===== config.mk =====
export PLATFORM = ihp-sg13g2
export DESIGN_NAME = mux10_rr_arbiter
export DESIGN_NICKNAME = d
export VERILOG_FILES = /design/src/rtl/mux10_rr_arbiter.sv
export SDC_FILE = /design/constraint.sdc
export NUM_CORES = 1
export LEC_CHECK = 0
export BUFFER_PORTS_ARGS = -buffer_cell sg13g2_buf_2
export CAP_MARGIN = 20
export CELL_PAD_IN_SITES_DETAIL_PLACEMENT = 1
export CELL_PAD_IN_SITES_GLOBAL_PLACEMENT = 1
export CORE_MARGIN = 20
export CORE_UTILIZATION = 49
export CTS_BUF_LIST = sg13g2_buf_4 sg13g2_buf_8
export CTS_CLUSTER_SIZE = 8
export DETAILED_ROUTE_END_ITERATION = 12
export GPL_TIMING_DRIVEN = 1
export PLACE_DENSITY = 0.85
export SYNTH_ARGS = -nofsm -noshare
export SYNTH_HDL_FRONTEND = slang
export SYNTH_SLANG_ARGS = --single-unit

===== constraint.sdc =====
create_clock -name CLK -period 2.8 [get_ports CLK]
set_clock_uncertainty 0.05 [all_clocks]
set_input_delay 0.14 -clock CLK [delete_from_list [all_inputs] [get_ports CLK]]
set_output_delay 0.14 -clock CLK [all_outputs]
set_load 0.02 [all_outputs]

===== src/rtl/mux10_rr_arbiter.sv =====
`default_nettype none
// ============================================================================
// Module   : mux10_rr_arbiter
// Purpose  : Round-robin arbiter and select sequencer for a 10:1 data mux.
//            Grants one of ten requesters at a time and drives the mux select
//            with the granted index. Each grant lasts at most HOLD_MAX
//            consecutive cycles, so no requester can starve the others.
// Ports    : CLK   - clock; all state changes on the rising edge
//            RST   - synchronous, active-high reset
//            EN    - arbitration enable; low releases any grant and blocks
//                    new grants
//            REQ   - request vector; bit i requests mux input i
//            SL    - mux select; index of the current or last grant (0..9)
//            GNT   - one-hot grant; all zero while no grant is active
//            VALID - high while a grant is active (equals |GNT)
// Revision : 1.0 - initial release
// ============================================================================
module mux10_rr_arbiter #(
    parameter int HOLD_MAX = 8      // legal range 1..255
) (
    input  logic        CLK,
    input  logic        RST,
    input  logic        EN,
    input  logic [9:0]  REQ,
    output logic [3:0]  SL,
    output logic [9:0]  GNT,
    output logic        VALID
);

    localparam logic [7:0] c_hold_max = 8'(HOLD_MAX);
    localparam logic [3:0] c_last_rst = 4'd9;

    typedef enum logic [0:0] {
        S_IDLE  = 1'b0,
        S_GRANT = 1'b1
    } state_t;

    state_t      state_q, state_d;
    logic [3:0]  last_q, last_d;
    logic [7:0]  cnt_q, cnt_d;
    logic [3:0]  sl_q, sl_d;
    logic [9:0]  gnt_q, gnt_d;
    logic        valid_q, valid_d;

    logic        w_release;
    logic [3:0]  w_winner;

    // First requester found when scanning last+1, last+2, ... wrapping at 10
    // and ending at last itself, so the previous winner has lowest priority
    // but still wins when it is the only requester.
    function automatic logic [3:0] f_winner(input logic [3:0] last,
                                            input logic [9:0] req);
        logic [3:0] w;
        logic       found;
        logic [4:0] idx;
        w     = last;
        found = 1'b0;
        for (int k = 1; k <= 10; k++) begin
            idx = {1'b0, last} + 5'(k);
            if (idx >= 5'd10) begin
                idx = idx - 5'd10;
            end
            if (!found && req[idx[3:0]]) begin
                w     = idx[3:0];
                found = 1'b1;
            end
        end
        return w;
    endfunction

    // last_q already equals the releasing index when a grant ends, so the
    // same-edge re-arbitration simply scans from last_q.
    assign w_winner  = f_winner(last_q, REQ);
    assign w_release = (state_q == S_GRANT) &&
                       (!REQ[sl_q] || (cnt_q == c_hold_max) || !EN);

    always_comb begin
        state_d = state_q;
        last_d  = last_q;
        cnt_d   = cnt_q;
        sl_d    = sl_q;
        gnt_d   = gnt_q;
        valid_d = valid_q;

        if ((state_q == S_IDLE) || w_release) begin
            if (EN && (REQ != 10'd0)) begin
                // Load a fresh grant; back-to-back with no idle cycle.
                state_d = S_GRANT;
                last_d  = w_winner;
                cnt_d   = 8'd1;
                sl_d    = w_winner;
                gnt_d   = 10'b1 << w_winner;
                valid_d = 1'b1;
            end else begin
                // Nothing to grant: drop the grant, keep SL stable.
                state_d = S_IDLE;
                gnt_d   = 10'd0;
                valid_d = 1'b0;
            end
        end else begin
            cnt_d = cnt_q + 8'd1;
        end
    end

    always_ff @(posedge CLK) begin
        if (RST) begin
            state_q <= S_IDLE;
            last_q  <= c_last_rst;
            cnt_q   <= 8'd0;
            sl_q    <= 4'd0;
            gnt_q   <= 10'd0;
            valid_q <= 1'b0;
        end else begin
            state_q <= state_d;
            last_q  <= last_d;
            cnt_q   <= cnt_d;
            sl_q    <= sl_d;
            gnt_q   <= gnt_d;
            valid_q <= valid_d;
        end
    end

    assign SL    = sl_q;
    assign GNT   = gnt_q;
    assign VALID = valid_q;

endmodule
`default_nettype wire


==> metrics.md, run 1 <==
| Metric | Value |
|---|---|
| Mean Syn Cell Area | 11.81 sq um |
| Net switching power | 1.603 mW |
| Post-route minimum period | 2646 ps |
| Fmax | 0.3779 GHz |
| Comb pwr share | 0.758 |
| Cell Rows | 29 |
| Pwr Total | 3.194 mW |
| Switching Share | 0.5020 |
| Antenna Nets Post-Route | 0 |
| GP Congestion | 0.5287 |
| Max-Cap Viols | 0 |
| Post-DR wirelength/cell | 29.13 microns |
| Worst Slack Setup Final | 153.5 ps |
| Post-synthesis sequential area ratio | 0.1896 |
| Hold buffers post-CTS | 0 |
| Worst Hold Launch | RST |
| GRT Total Usage | 0.1007 |
| Clock share of power | 0.046 |
| Critical Path AT | 2660 ps |
| Critical path origin | last_q[1]$_SDFFE_PP0P_ |
| Cts bufs inserted | 5 |
| Simple-Gate Fraction of Synth Area | 0.3887 |
| Post-Route Setup TNS | 0 ps |
| Hold Vio Cnt, Final | 0 |
| Clock buffer depth | 2 |
| Final nets | 636 |
| Post-Layout Inst Area | 0.006960 sq mm |
| Critical path start-end classification | reg -> reg |
| Metal4 Use GR | 0.001537 |
| Mapped cell area | 0.006461 sq mm |
| Clock Sinks | 25 |
| Vias per cell | 6.824 |
| Tapcells | 0 |
| Main combinational cell family by area after synthesis | simple AND/OR/NAND/NOR gates |
| Worst-Margin Slew | 394.5 ps |
| Mux contribution to synthesized area | 0.05730 |
| Critical Path Sink Type | flop |
| CTS clk-pin slew, worst paths | 50 ps |
| Vias in the first global route | 4301 |
| Area Growth Syn to Fin | 7.723% |
| Die W | 154.8 microns |
| Pleak | 297.6 nW |
| Core area | 0.01252 sq mm |
| Layout Utilization | 0.5558 |
| XOR/XNOR share of the synthesized area | 0.02472 |
| Global Route Metal2 Usage | 0.2605 |
| Iter 0 DRT Violations | 265 |
| Via count | 4258 |
| Flop pwr share | 0.196 |
| Initial Util | 0.5159 |
| FF-to-FF setup slack | 150 ps |
| Worst skew pair latency | 190 ps |
| Status | finished clean |
| Worst IR drop on VDD | 0.004941 V |
| Pin count of the biggest net entering global routing | 9 |
| Max Transition Viols Final | 0 |
| Syn Inst Count | 547 |
| Synth warnings | 1 |
| Layer with the highest usage | Metal2 |
| Post-synth top flop | dfrbpq_1 |
| DIE AREA | 0.02397 sq mm |
| H-tree lvl count | 2 |
| WP data required | 2810 ps |
| First-pass GRT wire length | 28170 microns |
| Worst slack, placed | 25.46 ps |
| Final setup vio count | 0 |
| PD cells | 458.9 mW/mm^2 |
| RSZ-0062 raised after global routing | no |
| Metal3 Use GR | 0.1537 |
| Ratio of cells with drive above 1 in the final layout | 0.09615 |
| Clock tree from TritonCTS | done |
| P_int | 1.590 mW |
| Diode count | 0 |
| Hold/Removal Path Class | in -> reg |
| Complex-gate fraction of the synthesized area | 0.2324 |
| Finished Layout Cells | 624 |
| Netlist cell types | 37 |
| Reg2reg start | last_q[1]$_SDFFE_PP0P_ |
| Residual DRC | 0 |
| Root buf cell | buf_4 |
| Final Cycle Share | 0.9452 |
| Post-synthesis register bit count | 25 |
| Placed instance count | 607 |
| Hpwl dp | 14660 microns |
| Grt total ovfl | 0 |
| Worst setup SP type | flop |
| CP max FO | 8 |
| Reg2reg path depth | 15 |
| Boundary Pins | 28 |
| DR pass1 iterations | 5 |
| Final hold slack | 64.36 ps |
| Worst setup path end | GNT[6]$_SDFFE_PP0P_ |
| Die height | 154.8 microns |
| Max-fanout violation count | 0 |
| R2r endpoint | GNT[6]$_SDFFE_PP0P_ |
| Buffers on Ports | 27 |
| Initial antenna violation count | 0 |
| Rel. slew slack | 0.8427 |
| Routed WL | 18180 microns |
| DP Area | 0.006773 sq mm |
worst min path at each step:
stage	end	slack [ps]	depth (start not counted)
final	last_q[1]$_SDFFE_PP0P_	60	2
after global routing	last_q[1]$_SDFFE_PP0P_	60	2
after CTS	last_q[1]$_SDFFE_PP0P_	60	2
after detailed placement	GNT[4]$_SDFFE_PP0P_	230	2
after global placement	GNT[1]$_SDFFE_PP0P_	220	2
after floorplan	cnt_q[0]$_SDFFE_PP0P_	220	1
worst max-delay path, cell delays in order, from the launching register on:
cell	delay, ps
dfrbpq_2	270
buf_1	190
buf_1	160
nand2b_1	200
a21oi_1	110
o21ai_1	80
a221oi_1	230
or4_1	180
a221oi_1	100
buf_2	130
buf_1	90
nor2b_1	80
a22oi_1	170
nand2b_1	150
nand2b_1	160
o21ai_1	130
sequential cells by signal, indices dropped and copies added, names as in the netlist:
name,cells
last_q,4
GNT,10
VALID,1
cnt_q,8
SL,2
Yosys cell counts (2+ instances only):
cell type  number  area share
or2_1          16       0.022
or4_1           3      0.0067
a22oi_1        25       0.042
xor2_1          5       0.011
and3_1          4      0.0079
a21oi_2         3      0.0067
mux2_1         12       0.034
nand2_1        51       0.057
a221oi_1       21       0.047
dfrbpq_1       25        0.19
buf_1          26       0.029
a21o_1         13       0.026
nor3_1         15       0.021
and4_1          2      0.0045
nor2b_1        31       0.044
nand2b_1       33       0.046
xnor2_1         6       0.013
buf_4           9       0.020
nor2b_2         2      0.0039
nor2_1         44       0.049
buf_2          18       0.025
and2_1         25       0.035
mux4_1          4       0.024
a21oi_1        32       0.045
o21ai_1        47       0.066
nand4_1        11       0.019
nand3b_1        6       0.012
inv_1          10      0.0084
buf_8           6       0.022
nor4_1          6       0.010
nand3_1        30       0.042
power groups by stage:
stage | Combinational (mW) | Sequential, mW | Clock [mW]
after CTS | 2.27 | 0.622 | 0.153
after floorplan | 1.74 | 0.632 | 0
final | 2.42 | 0.625 | 0.148
after detailed placement | 2.27 | 0.630 | 0
after global placement | 2.19 | 0.625 | 0
after global routing | 2.62 | 0.629 | 0.169
final cells by class:
cell class,instances,area [sq um]
Fill cell,1013,5563
Multi-Input combinational cell,451,4558
Sequential cell,25,1228
Timing Repair Buffer,104,841.9
Tie cell,25,181.4
Clock buffer,5,72.58
Inverter,11,61.69
Clock inverter,3,16.33
layer usage:
metal / up-vias / routed length [microns]
Metal4: 0 / 1157
Metal1: 2070 / -
Metal3: 179 / 7893
Metal5: - / 0
Metal2: 2009 / 9126
what timing repair did:
item	4_1_cts	5_1_grt
gates resized for setup	0	9
setup buffers	0	9
endpoints found under the setup margin	0	16
cell families (layout without fill, tap and decap cells):
kind of cell           count (synthesis)  after routing
AO/OA/AOI/OAI                        141            141
multiplexers                          16             16
AND/OR/NAND/NOR                      283            283
buffers and inverters                 70            123
other                                  1             25
XOR/XNOR                              11             11
flip-flops                            25             25
placed cells by master (no fill, tap or decap), types with 3 or more instances in the layout:
| cell | instances |
|---|---|
| nand2b_1 | 32 |
| dfrbpq_1 | 23 |
| mux4_1 | 4 |
| or2_1 | 16 |
| and2_1 | 25 |
| xor2_1 | 5 |
| a21oi_1 | 32 |
| nand3b_1 | 6 |
| a22oi_1 | 25 |
| or4_1 | 3 |
| nand3_1 | 30 |
| and3_1 | 4 |
| a221oi_1 | 21 |
| nor2_1 | 43 |
| tiehi | 25 |
| nor2b_2 | 3 |
| nand4_1 | 11 |
| buf_2 | 39 |
| mux2_1 | 12 |
| a21o_1 | 12 |
| o21ai_1 | 47 |
| nand2_1 | 51 |
| xnor2_1 | 6 |
| inv_1 | 13 |
| a21oi_2 | 3 |
| nor2b_1 | 30 |
| nor3_1 | 15 |
| buf_4 | 5 |
| buf_1 | 64 |
| nor4_1 | 6 |
Power figures use the tool's default switching activity.
==> inputs of run 2 (changes only) <==
- CAP_MARGIN: 20 -> default
- REMOVE_ABC_BUFFERS: default -> 1
==> metrics.md, run 2 (synthesis results as in run 1) <==
| Metric | Value |
|---|---|
| Vias per cell | 7.022 |
| Die W | 154.8 microns |
| Tapcells | 0 |
| Clock tree from TritonCTS | done |
| Buffers on Ports | 27 |
| Initial antenna violation count | 0 |
| Post-DR wirelength/cell | 30.25 microns |
| DIE AREA | 0.02397 sq mm |
| Clock Sinks | 25 |
| Worst IR drop on VDD | 0.004605 V |
| Hold/Removal Path Class | in -> reg |
| Diode count | 0 |
| Vias in the first global route | 4359 |
| Hpwl dp | 15370 microns |
| Antenna Nets Post-Route | 0 |
| Iter 0 DRT Violations | 347 |
| Via count | 4382 |
| First-pass GRT wire length | 29650 microns |
| Ratio of cells with drive above 1 in the final layout | 0.09295 |
| Metal4 wire length | 1032 microns |
| Core area | 0.01252 sq mm |
| Final nets | 636 |
| Critical Path Sink Type | flop |
| Pwr Total | 3.186 mW |
| H-tree lvl count | 2 |
| Area Growth Syn to Fin | 7.863% |
| Worst skew pair latency | 200 ps |
| Max Transition Viols Final | 0 |
| Final setup vio count | 0 |
| PD cells | 457.2 mW/mm^2 |
| Root buf cell | buf_4 |
| Routed WL | 18870 microns |
| GRT Total Usage | 0.1064 |
| Die height | 154.8 microns |
| Critical Path AT | 2690 ps |
| Worst setup SP type | flop |
| DR WL Metal3 | 8392 microns |
| CTS clk-pin slew, worst paths | 60 ps |
| Post-route minimum period | 2661 ps |
| RSZ-0062 raised after global routing | no |
| Most frequent cells in the layout | 61 x buf_1, 51 x nand2_1, 47 x o21ai_1, 44 x nor2_1, 40 x buf_2 |
| DR pass1 iterations | 5 |
| Fmax | 0.3758 GHz |
| Status | finished clean |
| Max-fanout violation count | 0 |
| Post-Route Setup TNS | 0 ps |
| Max-Cap Viols | 0 |
| Worst-Margin Slew | 403.3 ps |
| Initial Util | 0.5159 |
| Final Cycle Share | 0.9505 |
| Residual DRC | 0 |
| WP data required | 2830 ps |
| Cts bufs inserted | 5 |
| GP Congestion | 0.5193 |
| CP max FO | 8 |
| Metal2 WL | 9369 microns |
| Hold Vio Cnt, Final | 0 |
| Most common cell after layout, fill and taps aside | buf_1 |
| Rel. slew slack | 0.8392 |
| Pin count of the biggest net entering global routing | 9 |
| Cell Rows | 29 |
| Grt total ovfl | 0 |
| Max FFs per register | 10 |
| Boundary Pins | 28 |
| Clock buffer depth | 2 |
| Hold buffers post-CTS | 0 |
| Critical path start-end classification | reg -> reg |
| Pleak | 298.4 nW |
==> run 2: cell count changes in the layout (fill, tap and decap cells not counted) <==
| cell | previous run | this run |
|---|---|---|
| nor2b_2 | 3 | 2 |
| nor2_2 | 2 | 1 |
| buf_1 | 64 | 61 |
| dfrbpq_2 | 2 | 0 |
| nor2b_1 | 30 | 31 |
| buf_4 | 5 | 6 |
| nand2b_2 | 1 | 0 |
| buf_8 | 1 | 2 |
| nand2b_1 | 32 | 33 |
| buf_2 | 39 | 40 |
| dfrbpq_1 | 23 | 25 |
| nor2_1 | 43 | 44 |
==> run 2: worst max-delay path, stage by stage (launching register included) <==
cell      delay (ps)
dfrbpq_1         230
buf_2            140
buf_2            140
nor2b_2          140
o21ai_1          100
nand3_1          180
a221oi_1         300
buf_1            210
nand2_1          120
nor2_1           150
nand4_1          130
a221oi_1         160
buf_1            170
a21oi_2           60
nor3_1           110
a21o_1           140
==> run 2: final timing paths <==
kind / endpoint / cells after the start / slack (ps) / startpoint
worst min register to register: GNT[4]$_SDFFE_PP0P_ / 2 / 250 / GNT[4]$_SDFFE_PP0P_
worst max-delay path: GNT[9]$_SDFFE_PP0P_ / 15 / 140 / last_q[2]$_SDFFE_PP0P_
worst min-delay path: last_q[2]$_SDFFE_PP0P_ / 2 / 70 / RST
worst max register to register: GNT[9]$_SDFFE_PP0P_ / 15 / 140 / last_q[2]$_SDFFE_PP0P_
==> run 2: area by class of cell <==
class,count,area (sq um)
fillers,1001,5554
inverters,11,61.69
clock inverters,3,16.33
clock buffers,5,72.58
tie cells,25,181.4
flip-flops and latches,25,1225
repair buffers,104,867.3
multi-input cells,451,4545
==> run 2: metrics by stage <==
step | util | cells | hold slack [ps] | worst slack [ps] | area (sq um)
final | 0.5565 | 624 | 66.09 | 138.7 | 6969
after global routing | 0.5565 | 624 | 65.24 | 0.5538 | 6969
after CTS | 0.5519 | 617 | 60.56 | 105.8 | 6911
after detailed placement | 0.5448 | 609 | 234.0 | 119.1 | 6822
after global placement | 0.5448 | 609 | 228.7 | 217.5 | 6822
after floorplan | - | 512 | 142.7 | -203.4 | 6011
==> run 2: routing by layer <==
metal	vias to the layer above	part of all wire	track usage
Metal4	8	0.055	0.002305
Metal3	185	0.44	0.1671
Metal2	2120	0.50	0.2667
Metal5	-	0.0041	0.001484
Metal1	2069	-	-
==> run 2: timing repair <==
action,4_1_cts,5_1_grt
setup buffers,0,7
setup endpoints to repair,0,13
resized for setup,0,1
==> run 2: where the power goes <==
| part | internal [mW] | switching [mW] |
|---|---|---|
| clock network | 0.0696 | 0.0883 |
| registers | 0.575 | 0.0459 |
| logic | 0.920 | 1.49 |
| total | 1.56 | 1.62 |
==> inputs of run 3 (changes only) <==
- CELL_PAD_IN_SITES_DETAIL_PLACEMENT: 1 -> default
- CELL_PAD_IN_SITES_GLOBAL_PLACEMENT: 1 -> default
- CORE_UTILIZATION: 49 -> 52
- PLACE_DENSITY: 0.85 -> 0.71
==> metrics.md, run 3 (synthesis results as in run 1) <==
| Metric | Value |
|---|---|
| Status | finished clean |
| Hold/Removal Path Class | in -> reg |
| PD cells | 448.7 mW/mm^2 |
| Residual DRC | 0 |
| Worst Slack Setup Final | 191.2 ps |
| Final Cycle Share | 0.9317 |
| Final nets | 631 |
| Via count | 4221 |
| Initial antenna violation count | 0 |
| Core area | 0.01174 sq mm |
| Boundary Pins | 28 |
| CP max stage delay | 270 ps |
| GRT Total Usage | 0.09567 |
| Fmax | 0.3833 GHz |
| Post-route minimum period | 2609 ps |
| Cts bufs inserted | 5 |
| Max Transition Viols Final | 0 |
| Root buf cell | buf_4 |
| Buffers on Ports | 27 |
| Area Growth Syn to Fin | 6.852% |
| Worst path cell trace | buf_2, buf_2, nand2b_1, o21ai_1, a221oi_1, a22oi_1, a21oi_2, buf_1, o21ai_1, and4_1, a221oi_1, buf_2, nor3_2, nand2_1, o21ai_1 |
| Clock Sinks | 25 |
| Max-Cap Viols | 0 |
| Rel. slew slack | 0.8491 |
| Tapcells | 0 |
| CP max FO | 8 |
| Initial Util | 0.5506 |
| Iter 0 DRT Violations | 382 |
| Die height | 151.5 microns |
| H-tree lvl count | 2 |
| Final setup vio count | 0 |
| GP Congestion | 0.5377 |
| Diode count | 0 |
| CP bufs+invs | 4 |
| Metal4 wire length | 1176 microns |
| Critical path start-end classification | reg -> reg |
| Clock tree from TritonCTS | done |
| First-pass GRT wire length | 26110 microns |
| DR WL Metal3 | 7737 microns |
| Routed WL | 16640 microns |
| Hold Vio Cnt, Final | 0 |
| Worst slack, placed | 145.1 ps |
| RSZ-0062 raised after global routing | no |
| Antenna Nets Post-Route | 0 |
| Die W | 151.5 microns |
| Max FFs per register | 10 |
| Pin count of the biggest net entering global routing | 9 |
| Post-DR wirelength/cell | 26.88 microns |
| Critical Path Sink Type | flop |
| Worst-Margin Slew | 378.4 ps |
| CTS clk-pin slew, worst paths | 60 ps |
| DR pass1 iterations | 4 |
| Pleak | 323.1 nW |
| Vias in the first global route | 4079 |
| Cell Rows | 28 |
| Ratio of cells with drive above 1 in the final layout | 0.08401 |
| Hpwl dp | 13500 microns |
| Worst setup SP type | flop |
| Max-fanout violation count | 0 |
| Grt total ovfl | 0 |
| WP data required | 2810 ps |
| FF-to-FF setup slack | 190 ps |
| CP top delay family | compound AO/OA/AOI/OAI gates |
| Filler cell count | 715 |
| Vias per cell | 6.819 |
| Most frequent cells in the layout | 63 x buf_1, 50 x nand2_1, 47 x o21ai_1, 44 x nor2_1, 35 x buf_2 |
| Hold buffers post-CTS | 0 |
| Clock buffer depth | 2 |
| Cell at the slowest stage of the critical path | nand2b_1 |
| DIE AREA | 0.02294 sq mm |
| Worst skew pair latency | 200 ps |
| Most common cell after layout, fill and taps aside | buf_1 |
| Final hold slack | 57.52 ps |
| Worst IR drop on VDD | 0.004861 V |
| Post-Route Setup TNS | 0 ps |
| Metal2 WL | 7722 microns |
| Critical Path AT | 2620 ps |
[run 3: per-layer routing]
layer	track usage	vias up	part of all wire
Metal4	0.003158	0	0.071
Metal3	0.1551	208	0.47
Metal1	-	2059	-
Metal5	0	-	0
Metal2	0.2339	1954	0.46
[run 3: metrics by stage]
stage	util	std cells	total power, mW	instance area, sq um
finish	0.5883	619	3.097	6904
global route	0.5883	619	3.309	6904
CTS	0.5836	613	2.993	6849
detailed placement	0.5761	605	2.833	6760
global placement	0.5761	605	2.810	6760
floorplan	-	512	2.174	6011
[run 3: repair_timing]
item / 4_1_cts / 5_1_grt
endpoints found under the setup margin: 0 / 14
resized for setup: 0 / 3
setup buffers: 0 / 6
endpoints found under the hold margin: 0 / 0
[run 3: area by class of cell]
type	instances	area [sq um]	share of cell area
inverter	11	61.69	0.008936
tie	25	181.4	0.02628
sequential	25	1227	0.1777
timing repair buffer	99	798.3	0.1156
multi-input combinational	451	4547	0.6586
clock inverter	3	16.33	0.002365
clock buffer	5	72.58	0.01051
[run 3: worst paths after layout]
| check | startpoint | endpoint | depth (start not counted) |
|---|---|---|---|
| max | last_q[2]$_SDFFE_PP0P_ | GNT[2]$_SDFFE_PP0P_ | 15 |
| min | RST | SL[0]$_SDFFE_PP0P_ | 2 |
| max reg2reg | last_q[2]$_SDFFE_PP0P_ | GNT[2]$_SDFFE_PP0P_ | 15 |
| min reg2reg | GNT[5]$_SDFFE_PP0P_ | GNT[5]$_SDFFE_PP0P_ | 2 |
[run 3: report_power, final]
part	internal, mW	total [mW]	switching (mW)
registers	0.576	0.624	0.0479
logic	0.904	2.32	1.42
clock network	0.0694	0.153	0.0838
total	1.55	3.10	1.55
